`src/rtl/rv_decode_pkg.sv`:
```
// Shared opcodes, format codes and decoded-bundle type for the decode stage.
// Build with RV_DECODE_ILLEGAL_EN defined to enable illegal-instruction flagging.
package rv_decode_pkg;

  localparam logic [6:0] OP_LUI    = 7'b0110111;
  localparam logic [6:0] OP_AUIPC  = 7'b0010111;
  localparam logic [6:0] OP_JAL    = 7'b1101111;
  localparam logic [6:0] OP_JALR   = 7'b1100111;
  localparam logic [6:0] OP_BRANCH = 7'b1100011;
  localparam logic [6:0] OP_LOAD   = 7'b0000011;
  localparam logic [6:0] OP_STORE  = 7'b0100011;
  localparam logic [6:0] OP_IMM    = 7'b0010011;
  localparam logic [6:0] OP_REG    = 7'b0110011;
  localparam logic [6:0] OP_FENCE  = 7'b0001111;
  localparam logic [6:0] OP_SYSTEM = 7'b1110011;

  typedef enum logic [2:0] {
    FMT_R    = 3'd0,
    FMT_I    = 3'd1,
    FMT_S    = 3'd2,
    FMT_B    = 3'd3,
    FMT_U    = 3'd4,
    FMT_J    = 3'd5,
    FMT_NONE = 3'd7
  } fmt_t;

  // Immediate is kept beside this bundle since its width follows XLEN.
  typedef struct packed {
    logic [6:0] opcode;
    logic [4:0] rd;
    logic [2:0] funct3;
    logic [4:0] rs1;
    logic [4:0] rs2;
    logic [6:0] funct7;
    fmt_t       fmt;
    logic       illegal;
  } dec_t;

  function automatic logic legal_f7(input logic [6:0] f7);
    return (f7 == 7'b0000000) || (f7 == 7'b0100000);
  endfunction

endpackage

```
`src/rtl/rv_imm_gen.sv`:
```
// Combinational RV32I format classifier and sign-extended immediate builder.
// Immediates are widened to XLEN by replicating inst[31].
module rv_imm_gen
  import rv_decode_pkg::*;
#(
  parameter int XLEN = 32
) (
  input  logic [31:0]     inst,
  output fmt_t            fmt,
  output logic [XLEN-1:0] imm
);

  logic [6:0]  op;
  logic [31:0] imm32;

  assign op = inst[6:0];

  always_comb begin
    fmt   = FMT_NONE;
    imm32 = '0;
    unique case (1'b1)
      (op == OP_REG): begin
        fmt = FMT_R;
      end
      (op == OP_IMM || op == OP_LOAD ||
       op == OP_JALR || op == OP_SYSTEM ||
       op == OP_FENCE): begin
        fmt   = FMT_I;
        imm32 = {{20{inst[31]}}, inst[31:20]};
      end
      (op == OP_STORE): begin
        fmt   = FMT_S;
        imm32 = {{20{inst[31]}}, inst[31:25],
                 inst[11:7]};
      end
      (op == OP_BRANCH): begin
        fmt   = FMT_B;
        imm32 = {{19{inst[31]}}, inst[31], inst[7],
                 inst[30:25], inst[11:8], 1'b0};
      end
      (op == OP_LUI || op == OP_AUIPC): begin
        fmt   = FMT_U;
        imm32 = {inst[31:12], 12'b0};
      end
      (op == OP_JAL): begin
        fmt   = FMT_J;
        imm32 = {{11{inst[31]}}, inst[31],
                 inst[19:12], inst[20],
                 inst[30:21], 1'b0};
      end
      default: begin
        fmt   = FMT_NONE;
        imm32 = '0;
      end
    endcase
  end

  assign imm = XLEN'($signed(imm32));

endmodule

```
`src/rtl/rv_decode_stage.sv`:
```
// RV32I decode stage: field split, format/immediate, 2-entry output buffer.
// Define RV_DECODE_ILLEGAL_EN to drive out_illegal; otherwise it is tied low.
module rv_decode_stage
  import rv_decode_pkg::*;
#(
  parameter int XLEN  = 32,
  parameter int CNT_W = 16
) (
  input  logic             clk,
  input  logic             reset,
  input  logic             in_valid,
  output logic             in_ready,
  input  logic [31:0]      in_inst,
  output logic             out_valid,
  input  logic             out_ready,
  output logic [6:0]       out_opcode,
  output logic [4:0]       out_rd,
  output logic [2:0]       out_funct3,
  output logic [4:0]       out_rs1,
  output logic [4:0]       out_rs2,
  output logic [6:0]       out_funct7,
  output logic [2:0]       out_fmt,
  output logic [XLEN-1:0]  out_imm,
  output logic             out_illegal,
  output logic [CNT_W-1:0] dec_count
);

  fmt_t            fmt_in;
  logic [XLEN-1:0] imm_in;
  logic            ill_in;
  dec_t            dec_in;

  rv_imm_gen #(.XLEN(XLEN)) u_imm (
    .inst (in_inst),
    .fmt  (fmt_in),
    .imm  (imm_in)
  );

`ifdef RV_DECODE_ILLEGAL_EN
  logic is_shift;
  logic is_reg;

  assign is_shift = (in_inst[6:0] == OP_IMM) &&
                    (in_inst[13:12] == 2'b01);
  assign is_reg   = (in_inst[6:0] == OP_REG);
  assign ill_in   = (fmt_in == FMT_NONE) ||
                    ((is_shift || is_reg) &&
                     !legal_f7(in_inst[31:25]));
`else
  assign ill_in = 1'b0;
`endif

  assign dec_in = '{
    opcode:  in_inst[6:0],
    rd:      in_inst[11:7],
    funct3:  in_inst[14:12],
    rs1:     in_inst[19:15],
    rs2:     in_inst[24:20],
    funct7:  in_inst[31:25],
    fmt:     fmt_in,
    illegal: ill_in
  };

  dec_t            head_q;
  dec_t            tail_q;
  logic [XLEN-1:0] head_imm_q;
  logic [XLEN-1:0] tail_imm_q;
  logic [1:0]      count_q;
  logic [1:0]      count_d;
  logic            rdy_q;
  logic [CNT_W-1:0] cnt_q;
  logic            push;
  logic            pop;

  assign push    = in_valid && rdy_q;
  assign pop     = (count_q != 2'd0) && out_ready;
  assign count_d = count_q + {1'b0, push} - {1'b0, pop};

  // Head slot is only rewritten on a new entry, so an empty
  // buffer keeps presenting the last popped bundle.
  always_ff @(posedge clk) begin
    if (reset) begin
      head_q     <= '0;
      tail_q     <= '0;
      head_imm_q <= '0;
      tail_imm_q <= '0;
      count_q    <= 2'd0;
      rdy_q      <= 1'b1;
      cnt_q      <= '0;
    end else begin
      count_q <= count_d;
      rdy_q   <= (count_d != 2'd2);
      if (pop) cnt_q <= cnt_q + 1'b1;
      unique case (count_q)
        2'd0: begin
          if (push) begin
            head_q     <= dec_in;
            head_imm_q <= imm_in;
          end
        end
        2'd1: begin
          if (push && pop) begin
            head_q     <= dec_in;
            head_imm_q <= imm_in;
          end else if (push) begin
            tail_q     <= dec_in;
            tail_imm_q <= imm_in;
          end
        end
        2'd2: begin
          if (pop) begin
            head_q     <= tail_q;
            head_imm_q <= tail_imm_q;
          end
        end
        default: ;
      endcase
    end
  end

  assign in_ready    = rdy_q;
  assign out_valid   = (count_q != 2'd0);
  assign out_opcode  = head_q.opcode;
  assign out_rd      = head_q.rd;
  assign out_funct3  = head_q.funct3;
  assign out_rs1     = head_q.rs1;
  assign out_rs2     = head_q.rs2;
  assign out_funct7  = head_q.funct7;
  assign out_fmt     = head_q.fmt;
  assign out_imm     = head_imm_q;
  assign out_illegal = head_q.illegal;
  assign dec_count   = cnt_q;

endmodule
```
`config.mk`:
```
export PLATFORM = ihp-sg13g2
export DESIGN_NAME = rv_decode_stage
export DESIGN_NICKNAME = d
export VERILOG_FILES = /design/src/rtl/rv_decode_pkg.sv /design/src/rtl/rv_imm_gen.sv /design/src/rtl/rv_decode_stage.sv
export SDC_FILE = /design/constraint.sdc
export NUM_CORES = 1
export LEC_CHECK = 0
export BUFFER_PORTS_ARGS = -buffer_cell sg13g2_buf_4
export CORE_AREA = 35 35 254 257
export DETAILED_ROUTE_END_ITERATION = 8
export DIE_AREA = 0 0 289 292
export PLACE_DENSITY = 0.48
export SYNTH_ARGS = -nofsm -noshare
export SYNTH_HDL_FRONTEND = slang
export SYNTH_SLANG_ARGS = --single-unit
export TNS_END_PERCENT = 50
```
`constraint.sdc`:
```
create_clock -name clk -period 1.1 [get_ports clk]
set_input_delay 0 -clock clk [delete_from_list [all_inputs] [get_ports clk]]
set_output_delay 0 -clock clk [all_outputs]
set_load 0.01 [all_outputs]
```
After elaboration in Yosys (flattened, before gate mapping)
Index checks and enable logic that the tools add are counted.

storage, ports and cells
  output and inout port bits = 86
  logic and storage cells = 64
  register bits after elaboration = 154

cells by class
  bitwise logic cells = 1
  equality and inequality tests = 17
  reductions and logical operators = 13
  add/subtract/negate cells = 3
  muxes and demuxes = 10

operator list
  kind                   count
  $pmux 32 s5            1
  $mux 36                3
  $pmux 36 s3            1
  $mux 32                3
  $pmux 32 s3            1
  $eq 7x7->1 const B     4
  $eq 7x6->1 const B     3
  $pmux 3 s6             1
  $add 16x1->16 const B  1
  $eq 7x5->1 const B     2
  $ne 2x2->1 const B     4
  $eq 7x2->1 const B     1
  $eq 7x4->1 const B     1
  $logic_or 1x1->1       5
  $reduce_and 4->1       1
  $logic_and 1x1->1      3
  $reduce_and 3->1       1
  $reduce_bool 3->1      1
  $add 2x1->2            1
  $eq 2x1->1 const B     1
  $eq 2x2->1 const B     1
  $logic_not 2->1        1
  $reduce_bool 2->1      1
  $sub 2x1->2            1
  $not 1->1              1

Longest topological paths before layout
Gate-level depths: netlist (run 1).

  depth in word-level cells = 8
  mapped depth = 10

Hierarchy
From an unflattened synthesis (run 1), not the netlist that was laid out.

second synthesis, totals
  cells, all modules = 987
  area total of the unflattened synthesis = 15630.9 sq um

modules (own cells, without submodules)
  module           area each (sq um)  seq. area each (sq um)  cells an instance  instances
  rv_decode_stage  14281.1            7495.3                  855                1
  rv_imm_gen       1349.8             0.0                     132                1

Least setup slack after synthesis (run 1)
OpenSTA, ideal clock, no wires.

  kind = register to register
  from = register count_q[1]
  to = register head_q, in the netlist out_funct3[2]
  setup time = 0.126 ns
  path buffers = 5
  data arrival time = 0.988 ns
  clock period less this slack = 1.113 ns
  setup slack = -0.013 ns
  stages on the path, launching flop included = 11
  path through = dfrbpq_1 nand3b_1 buf_4 a21o_1 buf_4 nand2_1 buf_8 buf_8 buf_8 nor2_1 nor3_1

between the ends
  longest elaborated chain between the ends = 5

ends and longest elaborated chain
  item                        line                    RTL
  start: declaration          rv_decode_stage.sv:68   logic [1:0] count_q;
  start signal: assignment    rv_decode_stage.sv:91   count_q <= count_d;
  $reduce_bool 2->1           rv_decode_stage.sv:76   assign pop = (count_q != 2'd0) && out_ready;
  $logic_and 1x1->1           rv_decode_stage.sv:76
  $logic_and 1x1->1           rv_decode_stage.sv:102  if (push && pop) begin
  $ne 2x2->1 (no line)        --
  $reduce_and 4->1 (no line)  --
  end signal: assignment      rv_decode_stage.sv:97   head_q <= dec_in;
  end signal: assignment      rv_decode_stage.sv:103  head_q <= dec_in;
  end signal: assignment      rv_decode_stage.sv:112  head_q <= tail_q;
  end: declaration            rv_decode_stage.sv:64   dec_t head_q;

Parallel ways exist; a longest one is shown, timed or not.
A chain may end at the register's enable or synchronous reset.

Worst setup path in the final report (run 1)
  from = register count_q[1]
  to = register head_q, in the netlist out_funct7[3]

The elaborated chain is that of the path after synthesis.

==> flow_metrics.tcl, run 1 <==
set metrics [dict create \
    status "finished, violations left" \
    failed_checks "fanout limit, setup timing" \
    leakagePower_nw 1790 \
    die_w_um 289 \
    drt_first_iter_violations 317 \
    cts.htree.levels 5 \
    tritoncts "built" \
    yosys.area.top_type "dfrbpq_1" \
    cts_root_buffer "buf_8" \
    gp_congestion 0.510 \
    synthCells 846 \
    cts-buffers-inserted 49 \
    startpoint_type "register" \
    multi_input_area_mm2 0.00590 \
    use_metal4_pct 0.0301 \
    synth_top_area_share_pct 52.7 \
    num_tap_cells 0 \
    power.density_mw_per_mm2 771 \
    worst_hold_path_type "input port to register" \
    post-route-worst-setup-slack_ns -0.0650 \
    cts_max_path_buffers 3 \
    layout-area-overhead-vs-synth_pct 46.6 \
    cp_data_required_time_ns 1.34 \
    synth_seq_area_share_pct 52.7 \
    die-area_mm2 0.0844 \
    total_non_filler_cell_area_in_the_finished_layout_mm2 0.0208 \
    ys_types 36 \
    period_minus_slack_ns 1.16 \
    start_util_pct 30.1 \
    global_route.peak_usage_layer "Metal2" \
    netlist_area_mm2 0.0142 \
    clkLatencyLatePin_ns 0.37 \
    wl_metal3_mm 18.7 \
    filler_cell_count 2869 \
    synth_top_cells_by_area "dfrbpq_1 53%, a221oi_1 6.1%, nand2_1 5.9%, o21ai_1 5.2%, a21oi_1 4.8%" \
    grt_setup_unrepaired "yes" \
    timing.reg2reg.setup_slack_ns -0.06 \
    detail_route.wl_per_cell_um 29.0 \
    vdd_ir_drop_max_uv 41200 \
    antenna_found_initial 0 \
    register_area_mm2 0.00750 \
    synth.ff_latch_count 153 \
    drv_slew 0 \
    viasPerCell 5.53 \
    finClkSkew_ns 0.00369 \
    ys.warnings.count 1 \
    first_global_vias 7918 \
    tightestPinTransition_ns 0.294 \
    overflow_left_after_global_routing 0 \
    route.vias.total 7349 \
    antenna_violating_nets_post_route 0 \
    crit_arrival_ns 1.41 \
    n_antenna_cell 0 \
    worstPathMaxFanout 7 \
    grt_util_overall_pct 5.97 \
    maximum_clock_frequency_mhz 858 \
    slew_headroom_pct 88.3 \
    top_ports 122 \
    drive_gt1_share_pct 22.4 \
    dpl_cell_area_mm2 0.0182 \
    syn-mean-instance-area_um2 16.8 \
    number_of_port_buffers 120 \
    final.period_utilization_pct 106 \
    dr.pass1.iters 6 \
    gr-usage-metal3_pct 10.5 \
    wirelength_metal2_mm 19.4 \
    hold-worst-slack_ns 0.193 \
    max_cap_viol 0 \
    detailedPlacementHpwl_mm 30.0 \
    endpoint_kind "register" \
    max_fanout_violation_count 1 \
    core_region_area_mm2 0.0472 \
    maximum_number_of_pins_on_one_net_before_global_route_repair 17 \
    grt_first_pass_wirelength_mm 57.4 \
    wl_metal4_um 483 \
    drcViolationCount 0 \
    cts_sinks 153 \
    grt_util_metal2_pct 13.6 \
    setup.worst_path.class "register to register" \
    postRouteWirelength_mm 38.6 \
    finalHoldViolCount 0 \
    finalSetupViolCount 92 \
    clk_pin_slew_worst_paths_ns 0.03 \
    die_height_um 292 \
    nets 1361 \
    pre_cts_ws_ns -0.101 \
    core.rowCount 57 \
]
## critical path, stage by stage (launching register included)
cell      delay, ns
dfrbpq_1       0.18
buf_2          0.10
nand2_1        0.07
a21o_2         0.17
buf_8          0.10
buf_8          0.07
a221oi_1       0.27
nor3_1         0.08
## cells by family (layout without fill, tap and decap cells)
logic type / after synthesis / count (layout) / share of synthesized area (%)
flops: 153 / 153 / 52.7
compound gates: 245 / 245 / 18.6
mux: 5 / 5 / 0.638
simple gates: 337 / 337 / 20.0
xor+xnor: 18 / 18 / 1.84
other cells: 2 / 154 / 0.102
buf+inv: 86 / 418 / 6.08
## report_power, final
part	switching [mW]	internal [mW]	total, mW
combinational	0.847	0.878	1.72
clock	2.01	4.33	6.34
sequential	0.107	7.89	8.00
total	2.96	13.1	16.1
## area by class of cell
cell class,count,share of cell area [%]
clock inverters,7,0.183
clock buffers,49,7.22
flip-flops and latches,153,36.0
inverters,7,0.183
multi-input cells,605,28.3
repair buffers,355,22.8
tie cells,154,5.36
## worst paths after layout
kind,start,to,cells past startpoint
max,count_q[1]$_SDFF_PP0_,out_funct7[3]$_SDFFE_PP0P_,7
min,in_inst[13],tail_q[22]$_SDFFE_PP0P_,4
max reg2reg,count_q[1]$_SDFF_PP0_,out_funct7[3]$_SDFFE_PP0P_,7
min reg2reg,out_imm[23]$_SDFFE_PP0P_,out_imm[23]$_SDFFE_PP0P_,2
## sequential cells by signal, indices dropped and copies added (netlist names)
name and cells:
tail_q 35, out_imm 32, tail_imm_q 32, dec_count 16, out_funct7 7, out_opcode 7, out_rd 5, out_rs1 5
out_rs2 5, out_fmt 3, out_funct3 3, count_q 2, in_ready 1
## cell usage after synthesis
cell type / number
nor3_2: 3
nor2_1: 63
nor3_1: 39
nor2_2: 3
buf_1: 44
nand3_1: 14
nand2_2: 8
a21o_1: 14
a22oi_1: 10
a21oi_1: 75
and3_1: 1
nand2b_1: 7
a21oi_2: 4
and2_1: 52
mux2_1: 5
nor2b_2: 1
buf_2: 17
nand3b_1: 4
nor2b_1: 7
nand2b_2: 1
dfrbpq_1: 153
tielo: 1
nor4_2: 1
o21ai_1: 82
nand2_1: 116
tiehi: 1
and4_1: 3
or2_1: 5
buf_4: 8
xnor2_1: 4
nand4_1: 7
a221oi_1: 60
buf_8: 10
inv_1: 7
nor4_1: 2
xor2_1: 14
## placed cells by master (no fill, tap or decap), types with 22 or more instances in the layout
master,netlist,layout
a21oi_1,75,72
a221oi_1,60,60
and2_1,52,52
buf_1,44,107
buf_16,0,22
buf_2,17,34
buf_4,8,139
buf_8,10,67
dfrbpq_1,153,152
dlygate4sd3_1,0,35
nand2_1,116,114
nor2_1,63,61
nor3_1,39,37
o21ai_1,82,82
tiehi,1,153
## what timing repair did
item / 4_1_cts / 5_1_grt
resized for setup: 29 / 28
hold endpoints to repair: 123 / 0
gates cloned: 0 / 0
pin swaps: 33 / 35
setup buffers: 8 / 2
endpoints found under the setup margin: 134 / 146
hold buffers: 35 / 0
## metal layers
metal   up-vias  part of all wire (%)
Metal5        -                     0
Metal2     3334                    50
Metal1     3918                     -
Metal4        0                   1.3
Metal3       97                    48
## through the flow
stage	utilization (%)	total power [mW]	instances	TNS, ns
detailed placement	38.7	9.60	1231	-5.80
CTS	43.7	16.1	1328	-2.27
global placement	38.7	9.60	1231	-5.82
floorplan	-	8.77	998	0
finish	44.2	16.1	1330	-2.08
global route	44.2	16.6	1330	-14.13
Power figures use the tool's default switching activity.
==> run 2: changes to the inputs <==
--- a/config.mk
+++ b/config.mk
@@ -10,6 +10,7 @@
 export DETAILED_ROUTE_END_ITERATION = 8
 export DIE_AREA = 0 0 289 292
 export PLACE_DENSITY = 0.48
+export SKIP_CTS_REPAIR_TIMING = 1
 export SYNTH_ARGS = -nofsm -noshare
 export SYNTH_HDL_FRONTEND = slang
 export SYNTH_SLANG_ARGS = --single-unit
==> run 2 against run 1 <==
  * The flow still finishes with violations (fanout limit, setup timing)
  * Critical path depth increased by 1
  * Final area hardly changed
  * Critical path type unchanged
  * Largest cell class unchanged
  * Largest power group unchanged
  * Critical endpoint is now tail_imm_q[31]$_SDFFE_PP0P_
  * Power shrank 0.26%
==> flow_metrics.tcl, run 2 (synthesis results as in run 1) <==
set metrics [dict create \
    status "finished, violations left" \
    failed_checks "fanout limit, setup timing" \
    nets 1365 \
    register_area_mm2 0.00750 \
    drv_slew 0 \
    postRouteWirelength_mm 39.0 \
    worst_hold_path_type "input port to register" \
    tritoncts "built" \
    grt_setup_unrepaired "yes" \
    power.density_mw_per_mm2 769 \
    detail_route.wl_per_cell_um 29.2 \
    final.period_utilization_pct 109 \
    leakagePower_nw 1790 \
    number_of_port_buffers 120 \
    utilization_pct 44.2 \
    slew_headroom_pct 89.2 \
    total_non_filler_cell_area_in_the_finished_layout_mm2 0.0208 \
    cts_max_path_buffers 3 \
    antenna_violating_nets_post_route 0 \
    die-area_mm2 0.0844 \
    endpoint_kind "register" \
    source_of_the_worst_register_to_register_timing_path "count_q[1]$_SDFF_PP0_" \
    vdd_ir_drop_max_uv 40900 \
    timing.reg2reg.setup_slack_ns -0.10 \
    cts-buffers-inserted 49 \
    crit_arrival_ns 1.45 \
    maximum_clock_frequency_mhz 833 \
    cp_data_required_time_ns 1.35 \
    multi_input_area_mm2 0.00596 \
    layout.cells.most_common_list "153 x tiehi, 152 x dfrbpq_1, 143 x buf_4, 118 x buf_1, 108 x nand2_1" \
    n_antenna_cell 0 \
    dr.pass1.iters 6 \
    drcViolationCount 0 \
    rr_endpoint "tail_imm_q[31]$_SDFFE_PP0P_" \
    gp_congestion 0.510 \
    route.vias.total 7376 \
    hold_end "tail_q[31]$_SDFFE_PP0P_" \
    num_tap_cells 0 \
    startpoint_type "register" \
    grt_first_pass_wirelength_mm 56.4 \
    core.rowCount 57 \
    drive_gt1_share_pct 22.9 \
    tightestPinTransition_ns 0.270 \
    die_w_um 289 \
    first_global_vias 7733 \
    finClkSkew_ns 0.00294 \
    overflow_left_after_global_routing 0 \
    largest_register_ffs 35 \
    hp-start "in_inst[2]" \
    detailedPlacementHpwl_mm 30.0 \
    filler_cell_count 2875 \
    cts_root_buffer "buf_8" \
    setup.worst_path.class "register to register" \
    cts_sinks 153 \
    die_height_um 292 \
    clkLatencyLatePin_ns 0.37 \
    finalSetupViolCount 111 \
    clk_pin_slew_worst_paths_ns 0.03 \
    power.total_mw 16.0 \
    post-route-worst-setup-slack_ns -0.101 \
    max_fanout_violation_count 1 \
    top_register "tail_q" \
    cts.htree.levels 5 \
    dpl_cell_area_mm2 0.0182 \
    start_util_pct 30.1 \
    max_cap_viol 0 \
    viasPerCell 5.53 \
    top_ports 122 \
    layout.cells.most_common "tiehi" \
    worstPathMaxFanout 7 \
    period_minus_slack_ns 1.20 \
    maximum_number_of_pins_on_one_net_before_global_route_repair 17 \
    drt_first_iter_violations 287 \
    layout-area-overhead-vs-synth_pct 46.6 \
    r2r_cells 8 \
    core_region_area_mm2 0.0472 \
    holdPathStages 4 \
    grt_util_overall_pct 5.90 \
    finalHoldViolCount 0 \
    antenna_found_initial 0 \
]
## run 2: cell types whose count changed in the layout (fill, tap and decap cells not counted), sizes merged
cell         previous run  this run
buf                   369       374
dlygate4sd3            35        34
## run 2: layer usage
layer	track usage (%)	wire, um	vias to the layer above
Metal5	0	0	-
Metal4	0.0301	654	0
Metal3	10.5	18900	79
Metal2	13.4	19500	3378
Metal1	-	-	3919
## run 2: how the worst max path moves through the flow
stage                                             end  cells past startpoint  slack [ns]                  start
after global routing      tail_imm_q[31]$_SDFFE_PP0P_                      8       -0.21  count_q[1]$_SDFF_PP0_
after global placement    tail_imm_q[17]$_SDFFE_PP0P_                      7       -0.09  count_q[1]$_SDFF_PP0_
after floorplan            out_funct3[2]$_SDFFE_PP0P_                     10        0.01  count_q[1]$_SDFF_PP0_
after detailed placement  tail_imm_q[13]$_SDFFE_PP0P_                      7       -0.10  count_q[1]$_SDFF_PP0_
after CTS                 tail_imm_q[13]$_SDFFE_PP0P_                      7       -0.12  count_q[1]$_SDFF_PP0_
final                     tail_imm_q[31]$_SDFFE_PP0P_                      8       -0.10  count_q[1]$_SDFF_PP0_
## run 2: critical path, stage by stage, from the launching register on
cell and delay [ns]:
dfrbpq_1 0.17, nand3b_1 0.14, buf_2 0.13, nor2_2 0.13, buf_1 0.10, nand3_1 0.12
nor2b_2 0.08, buf_8 0.10, a21o_1 0.10
## run 2: layout make-up
cell class,count,share of cell area (%)
clock buffer,49,7.22
clock inverter,7,0.183
inverter,7,0.183
multi-input combinational,605,28.6
sequential,153,36.0
tie,154,5.36
timing repair buffer,359,22.4
## run 2: stage by stage
| stage | std cells | TNS (ns) | worst slack [ns] | hold WS (ns) |
|---|---|---|---|---|
| 3_3_place_gp | 1231 | -5.82 | -0.0936 | 0.188 |
| 3_5_place_dp | 1231 | -5.80 | -0.101 | 0.189 |
| 4_1_cts | 1287 | -7.63 | -0.117 | -0.221 |
| 6_report | 1334 | -4.65 | -0.101 | 0.00956 |
| 2_1_floorplan | 998 | 0 | 0.0110 | 0.101 |
| 5_1_grt | 1334 | -18.80 | -0.214 | 0.0169 |
## run 2: power by group
part	internal, mW	switching [mW]	total [mW]
Combinational	0.840	0.849	1.69
Clock	4.33	2.00	6.33
Sequential	7.89	0.109	8.00
==> run 3: changes to the inputs <==
--- a/config.mk
+++ b/config.mk
@@ -9,7 +9,7 @@
 export CORE_AREA = 35 35 254 257
 export DETAILED_ROUTE_END_ITERATION = 8
 export DIE_AREA = 0 0 289 292
-export PLACE_DENSITY = 0.48
+export PLACE_DENSITY = 0.46
 export SKIP_CTS_REPAIR_TIMING = 1
 export SYNTH_ARGS = -nofsm -noshare
 export SYNTH_HDL_FRONTEND = slang
==> constraint.sdc (replaced) <==
create_clock -name clk -period 1.5 [get_ports clk]
set_input_delay 0.075 -clock clk [delete_from_list [all_inputs] [get_ports clk]]
set_output_delay 0.075 -clock clk [all_outputs]
set_load 0.01 [all_outputs]
==> run 3 against run 2 <==
  * The run ends with fanout limit unresolved
  * Non-clock buffer count fell by 93
  * Global-route usage fell by 0.14 points
  * Hold slack got worse by 0.0037 ns
  * Final area fell by 7.2%
  * Worst setup slack improved by 0.20 ns
  * Register-to-register slack improved by 0.20 ns
  * Power fell by 28%
  * Fmax fell by 15%
  * Sequential power fell by 27%
  * Sequential share of layout area rose by 2.8 points
  * Critical path type unchanged
  * Largest power group unchanged
==> flow_metrics.tcl, run 3 (synthesis results as in run 1) <==
set metrics [dict create \
    route.vias.total 6991 \
    antenna_violating_nets_post_route 0 \
    drt_first_iter_violations 208 \
    layout-area-overhead-vs-synth_pct 36.0 \
    antenna_found_initial 0 \
    largest_register_ffs 35 \
    viasPerCell 5.63 \
    worst_hold_path_type "input port to register" \
    layout.cells.most_common_list "153 x dfrbpq_1, 153 x tiehi, 124 x buf_4, 114 x nand2_1, 82 x o21ai_1" \
    top_ports 122 \
    core_region_area_mm2 0.0472 \
    drcViolationCount 0 \
    cpPeakStageDelay_ns 0.21 \
    max_cap_viol 0 \
    core.rowCount 57 \
    critical_path.n_buffers_inverters 4 \
    dpl.cell_count 1151 \
    final.period_utilization_pct 93.6 \
    cts-buffers-inserted 49 \
    finClkSkew_ns 0.00964 \
    stdcell_count 1241 \
    multi_input_area_mm2 0.00585 \
    cp_data_required_time_ns 1.74 \
    gp_congestion 0.507 \
    leakagePower_nw 1850 \
    die_w_um 289 \
    number_of_port_buffers 120 \
    first_global_vias 7350 \
    grt_setup_unrepaired "yes" \
    num_tap_cells 0 \
    finalHoldViolCount 0 \
    slew_headroom_pct 84.8 \
    clk_pin_slew_worst_paths_ns 0.03 \
    maximum_clock_frequency_mhz 712 \
    cts_root_buffer "buf_8" \
    filler_cell_count 2948 \
    cts_max_path_buffers 3 \
    top_register "tail_q" \
    endpoint_kind "register" \
    crit_arrival_ns 1.64 \
    cts.htree.levels 5 \
    overflow_left_after_global_routing 0 \
    register_area_mm2 0.00750 \
    maximum_number_of_pins_on_one_net_before_global_route_repair 17 \
    drive_gt1_share_pct 18.5 \
    tightestPinTransition_ns 0.381 \
    power.density_mw_per_mm2 596 \
    startpoint_type "register" \
    cpMostUsedCell "buf_1" \
    cp_slowest_cell "nand3b_1" \
    total_non_filler_cell_area_in_the_finished_layout_mm2 0.0193 \
    die-area_mm2 0.0844 \
    critPathTopFamily "buffers and inverters" \
    grt_util_overall_pct 5.75 \
    max_fanout_violation_count 1 \
    path_cells "nand3b_1 > buf_1 > nor2_2 > buf_1 > buf_4 > buf_1 > nand2_1 > a21oi_1" \
    dpl_cell_area_mm2 0.0172 \
    vdd_ir_drop_max_uv 11900 \
    die_height_um 292 \
    grt_first_pass_wirelength_mm 55.2 \
    drv_slew 0 \
    start_util_pct 30.1 \
    clkLatencyLatePin_ns 0.37 \
    n_antenna_cell 0 \
    postRouteWirelength_mm 37.8 \
    cts_sinks 153 \
    detail_route.wl_per_cell_um 30.5 \
    nets 1272 \
    finalSetupViolCount 0 \
    tritoncts "built" \
    dr.pass1.iters 4 \
    status "finished, violations left" \
    utilization_pct 41.0 \
    setup.worst_path.class "register to register" \
    detailedPlacementHpwl_mm 29.5 \
    power.total_mw 11.5 \
    period_minus_slack_ns 1.40 \
    failed_checks "fanout limit" \
    worstPathMaxFanout 8 \
]
[run 3: cell types whose count changed in the layout (fill, tap and decap cells not counted), sizes merged]
cell and delta:
buf -89, dlygate4sd3 -4
[run 3: worst min-delay path, delay by kind of cell]
family	cells	cell delay [ns]
AO/OA/AOI/OAI	2	0.12
buffers and inverters	1	0.10
AND/OR/NAND/NOR	1	0.04
[run 3: path summary, 6_finish.rpt]
| kind | slack (ns) | to | from | depth (start not counted) |
|---|---|---|---|---|
| setup / recovery | 0.1 | tail_q[26]$_SDFFE_PP0P_ | in_ready$_SDFF_PP1_ | 8 |
| hold / removal | 0.006 | out_imm[11]$_SDFFE_PP0P_ | reset | 4 |
| setup reg to reg | 0.1 | tail_q[26]$_SDFFE_PP0P_ | in_ready$_SDFF_PP1_ | 8 |
| hold reg to reg | 0.29 | out_imm[30]$_SDFFE_PP0P_ | out_imm[30]$_SDFFE_PP0P_ | 2 |
[run 3: cell type report]
type                       instances  area share, %
clock buffer                      49           7.78
timing repair buffer             266           17.0
sequential                       153           38.8
tie                              154           5.78
multi-input combinational        605           30.3
clock inverter                     7          0.197
inverter                           7          0.197
[run 3: report_power, final]
group / total, mW / switching (mW) / internal [mW]
sequential: 5.87 / 0.0838 / 5.79
combinational: 1.04 / 0.578 / 0.463
clock: 4.62 / 1.44 / 3.17
[run 3: metrics by stage]
step	setup slack [ns]	hold slack [ns]	TNS, ns
3_3_place_gp	0.0431	0.261	0
5_1_grt	-0.0104	0.00661	-0.0195
4_1_cts	-0.00268	-0.148	-0.00441
3_5_place_dp	0.0159	0.263	0
2_1_floorplan	0.387	0.176	0
6_report	0.0953	0.00588	0
[run 3: routing by layer]
layer	vias up	global-route usage [%]	wire length, um
Metal4	0	0	205
Metal3	61	10.3	18200
Metal5	-	0	0
Metal1	3726	-	-
Metal2	3204	13.0	19400
